**src/rtl/rgb_hue_fader.sv**
```systemverilog
// rgb_hue_fader: walks the hue wheel RED->YELLOW->GREEN->CYAN->BLUE->MAGENTA
// either as hard colour steps or as a PWM cross-fade, driving active-low LED pins.
// Optional build macro GAMMA_EN: squares the fade ramp for a perceptually
// smoother fade; undefined gives a linear ramp with no multiplier.
//
// seg | meaning
// ----+---------------------------------------------
//  0  | RED      (fade: G rises)
//  1  | YELLOW   (fade: R falls)
//  2  | GREEN    (fade: B rises)
//  3  | CYAN     (fade: G falls)
//  4  | BLUE     (fade: R rises)
//  5  | MAGENTA  (fade: B falls)
// 6-7 | unreachable, forced back to RED

module rgb_hue_fader #(
  parameter int STEP_INTERVAL = 2000000,
  parameter int PWM_BITS      = 8
) (
  input  logic       clk,
  input  logic       rst,
  input  logic       en,
  input  logic       mode,
  input  logic       dir,
  output logic       RGB_R,
  output logic       RGB_G,
  output logic       RGB_B,
  output logic [2:0] seg_o,
  output logic       wrap_o
);

  localparam int TW = $clog2(STEP_INTERVAL);

  localparam logic [TW-1:0]       TC_LAST = TW'(STEP_INTERVAL - 1);
  localparam logic [TW-1:0]       TC_ONE  = TW'(1);
  localparam logic [PWM_BITS-1:0] MAX     = '1;
  localparam logic [PWM_BITS-1:0] P_ZERO  = '0;
  localparam logic [PWM_BITS-1:0] P_ONE   = PWM_BITS'(1);

  localparam logic [2:0] SEG_RED = 3'd0;
  localparam logic [2:0] SEG_YEL = 3'd1;
  localparam logic [2:0] SEG_GRN = 3'd2;
  localparam logic [2:0] SEG_CYN = 3'd3;
  localparam logic [2:0] SEG_BLU = 3'd4;
  localparam logic [2:0] SEG_MAG = 3'd5;

  logic [2:0]          seg_q, seg_d;
  logic [PWM_BITS-1:0] r_q, r_d;
  logic [TW-1:0]       tick_cnt_q, tick_cnt_d;
  logic                mode_q;
  logic                wrap_q, wrap_d;
  logic [PWM_BITS-1:0] pwm_cnt_q;

  logic                tick;
  logic                mode_chg;
  logic [2:0]          seg_inc, seg_dec;

  logic [PWM_BITS-1:0] duty_r, duty_g, duty_b;
  logic [PWM_BITS-1:0] r_inv;
  logic [PWM_BITS-1:0] g_up, g_down;
  logic                lit_r, lit_g, lit_b;

  // Ramp shaping applied to every fading channel.
  function automatic logic [PWM_BITS-1:0] shape(input logic [PWM_BITS-1:0] x);
`ifdef GAMMA_EN
    logic [2*PWM_BITS-1:0] sq;
    sq = {{PWM_BITS{1'b0}}, x} * {{PWM_BITS{1'b0}}, x};
    // Full-scale stays full-scale so the end of a ramp is truly solid.
    if (x == MAX) return MAX;
    return sq[2*PWM_BITS-1:PWM_BITS];
`else
    return x;
`endif
  endfunction

  assign tick     = en && (tick_cnt_q == TC_LAST);
  assign mode_chg = (mode != mode_q);
  assign seg_inc  = (seg_q == SEG_MAG) ? SEG_RED : seg_q + 3'd1;
  assign seg_dec  = (seg_q == SEG_RED) ? SEG_MAG : seg_q - 3'd1;

  // State register: segment, ramp, tick timer, mode history, wrap pulse.
  always_ff @(posedge clk or posedge rst) begin
    if (rst) begin
      seg_q      <= SEG_RED;
      r_q        <= '0;
      tick_cnt_q <= '0;
      mode_q     <= 1'b0;
      wrap_q     <= 1'b0;
    end else begin
      seg_q      <= seg_d;
      r_q        <= r_d;
      tick_cnt_q <= tick_cnt_d;
      mode_q     <= mode;
      wrap_q     <= wrap_d;
    end
  end

  // Next state: a mode change restarts the ramp and timer and beats any tick.
  always_comb begin
    seg_d      = seg_q;
    r_d        = r_q;
    tick_cnt_d = tick_cnt_q;
    if (seg_q > SEG_MAG) begin
      seg_d = SEG_RED;
    end
    if (mode_chg) begin
      tick_cnt_d = '0;
      r_d        = '0;
    end else if (en) begin
      if (tick) begin
        tick_cnt_d = '0;
        if (seg_q <= SEG_MAG) begin
          if (!mode) begin
            r_d   = '0;
            seg_d = dir ? seg_dec : seg_inc;
          end else if (!dir) begin
            if (r_q == MAX) begin
              r_d   = '0;
              seg_d = seg_inc;
            end else begin
              r_d = r_q + P_ONE;
            end
          end else begin
            if (r_q == P_ZERO) begin
              r_d   = MAX;
              seg_d = seg_dec;
            end else begin
              r_d = r_q - P_ONE;
            end
          end
        end
      end else begin
        tick_cnt_d = tick_cnt_q + TC_ONE;
      end
    end
    wrap_d = ((seg_q == SEG_MAG) && (seg_d == SEG_RED)) ||
             ((seg_q == SEG_RED) && (seg_d == SEG_MAG));
  end

  assign r_inv  = MAX - r_q;
  assign g_up   = shape(r_q);
  assign g_down = shape(r_inv);

  // Output decode: per-channel duty from segment and ramp, then PWM compare.
  always_comb begin
    duty_r = '0;
    duty_g = '0;
    duty_b = '0;
    if (!mode_q) begin
      unique case (seg_q)
        SEG_RED: duty_r = MAX;
        SEG_YEL: begin duty_r = MAX; duty_g = MAX; end
        SEG_GRN: duty_g = MAX;
        SEG_CYN: begin duty_g = MAX; duty_b = MAX; end
        SEG_BLU: duty_b = MAX;
        SEG_MAG: begin duty_r = MAX; duty_b = MAX; end
        default: ;
      endcase
    end else begin
      unique case (seg_q)
        SEG_RED: begin duty_r = MAX;    duty_g = g_up;   end
        SEG_YEL: begin duty_r = g_down; duty_g = MAX;    end
        SEG_GRN: begin duty_g = MAX;    duty_b = g_up;   end
        SEG_CYN: begin duty_g = g_down; duty_b = MAX;    end
        SEG_BLU: begin duty_r = g_up;   duty_b = MAX;    end
        SEG_MAG: begin duty_r = MAX;    duty_b = g_down; end
        default: ;
      endcase
    end
    lit_r = (duty_r == MAX) || (pwm_cnt_q < duty_r);
    lit_g = (duty_g == MAX) || (pwm_cnt_q < duty_g);
    lit_b = (duty_b == MAX) || (pwm_cnt_q < duty_b);
  end

  // Free-running PWM counter and registered active-low pins (dark in reset).
  always_ff @(posedge clk or posedge rst) begin
    if (rst) begin
      pwm_cnt_q <= '0;
      RGB_R     <= 1'b1;
      RGB_G     <= 1'b1;
      RGB_B     <= 1'b1;
    end else begin
      pwm_cnt_q <= pwm_cnt_q + P_ONE;
      RGB_R     <= ~lit_r;
      RGB_G     <= ~lit_g;
      RGB_B     <= ~lit_b;
    end
  end

  assign seg_o  = seg_q;
  assign wrap_o = wrap_q;

endmodule

```
**config.mk**
```make
export PLATFORM = asap7
export DESIGN_NAME = rgb_hue_fader
export DESIGN_NICKNAME = d
export VERILOG_FILES = /design/src/rtl/rgb_hue_fader.sv
export SDC_FILE = /design/constraint.sdc
export NUM_CORES = 1
export LEC_CHECK = 0
export CAP_MARGIN = 20
export CORE_ASPECT_RATIO = 0.9
export CORE_MARGIN = 0.5
export CORE_UTILIZATION = 30
export CORNER = BC
export CTS_BUF_LIST = BUFx8_ASAP7_75t_R
export DETAILED_ROUTE_END_ITERATION = 8
export DONT_BUFFER_PORTS = 1
export GPL_ROUTABILITY_DRIVEN = 0
export GPL_TIMING_DRIVEN = 0
export PLACE_DENSITY = 0.58
export SETUP_SLACK_MARGIN = 2.0
export SLEW_MARGIN = 20
export SYNTH_ARGS = -nofsm -noshare
export SYNTH_HDL_FRONTEND = slang
export SYNTH_SLANG_ARGS = --single-unit
```
**constraint.sdc**
```tcl
# times in ps, capacitances in fF
create_clock -name clk -period 280 [get_ports clk]
set_input_delay 56 -clock clk [delete_from_list [all_inputs] [get_ports clk]]
set_output_delay 56 -clock clk [all_outputs]
set_load 5 [all_outputs]
```
; Word level (Yosys, flattened, before mapping)
; Cells that the tools add are included.
[totals]
output_inout_bits = 7
inputBits = 5
register_bits = 45
word_cells = 88
[classes]
reduce_logical = 20
mux = 32
eq_ne = 12
add_sub_neg = 7
n_lt_le_gt_ge = 5
bitwise_logic = 3
[op_table]
columns = op, count
row1 = $mux 8, 14
row2 = $pmux 8 s3, 3
row3 = $mux 21, 3
row4 = $mux 3, 12
row5 = $eq 8x8->1 const B, 4
row6 = $lt 8x8->1, 3
row7 = $add 21x1->21 const B, 1
row8 = $eq 21x21->1 const B, 1
row9 = $add 8x1->8 const B, 2
row10 = $eq 3x3->1 const B, 3
row11 = $reduce_or 3->1, 3
row12 = $logic_not 8->1, 1
row13 = $sub 8x1->8 const B, 1
row14 = $sub 8x8->8 const A, 1
row15 = $eq 3x2->1 const B, 2
row16 = $logic_not 3->1, 2
row17 = $reduce_bool 2->1, 3
row18 = $reduce_or 2->1, 3
row19 = $logic_or 1x1->1, 4
row20 = $add 3x1->3 const B, 1
row21 = $eq 3x1->1 const B, 1
row22 = $gt 3x3->1 const B, 1
row23 = $le 3x3->1 const B, 1
row24 = $logic_and 1x1->1, 3
row25 = 4 further kinds, 6

; Logic depth before layout (Yosys ltp)
[logic_depth]
depth_word = 12
mapped_depth = 10
mapped_depth_nobuf = 7

; Worst setup path after synthesis
; No wires, ideal clock.
[synth_timing]
kind = register -> register
startpoint = register tick_cnt_q[0]
endpoint = register tick_cnt_q[20]
path_buffers = 0
setup_time_ps = 14.7
synth_period_minus_slack_ps = 256.9
path_slack_ps = 23.1
t_required_ps = 265.3
t_arrival_ps = 242.2
stages_incl_launch_ff = 8
cell_sequence = DFFASRHQNx1 > OR3x1 > OR4x1 > OR3x1 > OR3x1 > OR3x1 > XOR2x2 > AND2x2
[synth_between]
elab_chain_cells = 5
elab_cells_between_ends = 6
cone_classes = 1 x add/sub / 1 x eq/ne / 3 x mux / 1 x reduce/logical
[synth_rtl]
columns = element, line
row1 = "start, declared", 49  ; logic [TW-1:0] tick_cnt_q, tick_cnt_d;
row2 = "start signal, assigned", 92  ; tick_cnt_q <= tick_cnt_d;
row3 = branches (longest 2 deep; another with $add 21x1->21), -
row4 = $mux 21 *, 110  ; if (tick) begin
row5 = $mux 21 *, 109  ; end else if (en) begin
row6 = $mux 21 *, 106  ; if (mode_chg) begin
; Every way passes the cells marked *. The select of a mux whose other input is x is not followed.
; A chain may end at the register's enable or synchronous reset.

; Final worst setup path
; Ends and elaborated chain as after synthesis.

==> impl_metrics.toml <==
[run_status]
status = "complete, no violations"

[clock_tree]
clk_pin_slew_ps = 15
cts_setup_buffers = 0
cts_resized = 0
clk_latency_ps = 39
cts.sink_count = 45
cts_buffer_depth = 2
cts-root-buf = "BUFx8"
holdBufCountCts = 0
htreeDepth = 2
cts_inserted_buffers = 5
cts_tree = "done"

[route]
ant_nets = 0
drc = 0
drt-initial-drc-count = 106
first_pass_iters = 4
post_drt_via_cell_ratio = 7.49
vias = 4343
wl_um = 1220
post_drt_wl_per_cell_um = 2.11

[timing]
rsz0062_at_grt = "no"
finalHoldViolations = 0
worst_slack_ps = 8.96
post-route-period-util = 0.968
max-slew-margin-rel = 0.504
setup_viol = 0
drv_slew = 0
period_minus_slack_ps = 271
fin_skew_ps = 2.86
tns_ps = 0
tightest_slew_ps = 159
max_freq_mhz = 3690

[job]
drv_cap = 0

[worst_setup_path]
start_kind = "flip-flop"
setup.worst_path.class = "flip-flop to flip-flop"
worstSetupEndpointType = "flip-flop"
crit_fanout = 5
cp.required_ps = 307
worstPathArrival_ps = 298

[placement]
port_buffers = 0
dp_cells = 572
dp_slack_ps = 9.91
dp_hpwl_um = 902
dpl_cell_area_um2 = 61.0

[yosys]
ys_top_cells_by_count = "DFFASRHQNx1 (45), OR3x1 (35), AND3x1 (33)"
post-synth-top-count-cell = "DFFASRHQNx1"
syn_area_per_cell_um2 = 0.130
ys.flop_type = "DFFASRHQNx1"
yosys.area.top_type = "DFFASRHQNx1"
ys_types = 38
postSynthCellCount = 434
synthesis.area_um2 = 56.3
synth_top_area_share = 0.303
yosysWarnings = 1
ys_ff_latch = 45
synth-seq-area-share = 0.303
async_flop_share = 1.00
yosys-top-cells-area = "DFFASRHQNx1 (30%), OR3x1 (5.4%), OA211x2 (5.4%), AND3x1 (5.1%), AND2x2 (4.2%)"

[power_and_ir_drop]
seq_power_share = 0.373
leakagePower_nw = 37.0
switchingPower_uw = 143
clockPowerShare = 0.456
combPwrFrac = 0.171
swShare = 0.353
vdd_drop_max_v = 0.00260
internal_power_uw = 262
p_per_area_nw_per_um2 = 6530

[grt]
grt_max_degree = 46
grt_util_all_layers = 0.0700
overflow = 0
grt_pass1_wl_um = 1940
grt_pass1_vias = 3871

[die]
die_area_um2 = 216
die_w_um = 15.4
placementRows = 47
dieHeight_um = 14.0
boundaryPins = 12
core_um2 = 182
start_util = 0.309

[layout]
post-route-util = 0.341
nets = 490
antennaDiodeCount = 0
fin_area_um2 = 62.1
instances_no_fill = 580
area_growth_syn_to_layout_pct = 10.4
drive_gt1_frac = 0.340

[hold_path]
hold_class = "input port to flip-flop"
## metrics by stage
| step | hold WS, ps | power, mW |
|---|---|---|
| 2_1_floorplan | 40.3 | 0.217 |
| 4_1_cts | 2.57 | 0.410 |
| 6_report | 4.16 | 0.406 |
| 3_3_place_gp | 44.6 | 0.223 |
| 5_1_grt | 1.77 | 0.422 |
| 3_5_place_dp | 44.8 | 0.224 |
## cell families (layout without fill, tap and decap cells)
| group | after synthesis | in the layout | share of synthesized area |
|---|---|---|---|
| AND/OR/NAND/NOR | 179 | 179 | 0.290 |
| AO/OA/AOI/OAI | 126 | 126 | 0.271 |
| buffers and inverters | 61 | 69 | 0.0738 |
| flip-flops | 45 | 45 | 0.303 |
| XOR/XNOR | 19 | 19 | 0.0541 |
| adder cells (fa/ha/maj) | 3 | 3 | 0.00699 |
| other | 1 | 45 | 0.000777 |
## layout by cell type, fill, tap and decap left out, types with 4 or more instances in the layout
cell         netlist  final
OAI21x1           19     19
AO32x1             4      4
AO21x1            20     20
OR3x1             35     34
TIEHIx1            1     45
INVx1             29     28
OR5x1              4      4
AND3x1            33     33
AOI21x1            6      6
AND2x2            27     27
NAND2x1           13     13
OA31x2             4      4
NOR2x1            20     20
BUFx3              4      4
AND4x1             5      5
OR4x1             18     18
OA211x2           26     26
AO221x1            4      4
OA21x2            21     21
BUFx2             22     22
AO22x1             8      8
DFFASRHQNx1       45     45
OR2x2             19     19
BUFx8              0      5
XOR2x2            13     13
XNOR2x2            6      6
## worst paths after layout
| path | from | end | cells after the start | slack, ps |
|---|---|---|---|---|
| min in group asynchronous | rst | pwm_cnt_q[0] | 1 | 37 |
| setup / recovery | tick_cnt_q[0] | tick_cnt_q[20] | 7 | 9 |
| setup reg to reg | tick_cnt_q[0] | tick_cnt_q[20] | 7 | 9 |
| hold reg to reg | pwm_cnt_q[7] | RGB_G | 1 | 45 |
| max in group asynchronous | rst | RGB_R | 1 | 190 |
| hold / removal | mode | mode_q | 0 | 4 |
## power by group through the flow
stage	clock network, mW	registers [mW]	logic, mW
floorplan	0	0.155	0.0617
finish	0.185	0.151	0.0695
global route	0.198	0.151	0.0730
detailed placement	0	0.155	0.0689
global placement	0	0.155	0.0684
CTS	0.189	0.151	0.0691
## registers in the layout, indices dropped and copies added (netlist names)
name,count
pwm_cnt_q,8
RGB_B,1
wrap_o,1
RGB_G,1
RGB_R,1
tick_cnt_q,21
mode_q,1
g_up,8
seg_o,3
## final cells by class
type	count	area, µm²
Buffer	32	2.89
Clock buffer	5	0.875
Clock inverter	3	0.292
Fill cell	892	120
Inverter	29	1.28
Multi-Input combinational cell	327	35.0
Sequential cell	45	17.1
Tap cell	94	2.74
Tie cell	45	1.97
## metal layers
metal	share of wire	routed length [µm]	vias up	global-route usage
M7	0	0	-	0
M5	0.017	21	0	0.0151
M3	0.50	607	203	0.141
M4	0.078	96	21	0.0149
M1	-	-	1632	-
M6	0	0	0	0
M2	0.41	499	2487	0.168
## worst max-delay path: stages (launching register included)
cell,delay (ps)
DFFASRHQNx1,54
OR3x2,37
OR4x1,39
OR3x1,33
OR3x1,31
OR3x1,24
XOR2x2,24
AND2x2,14
No activity file was read; power rests on OpenSTA's default activity.
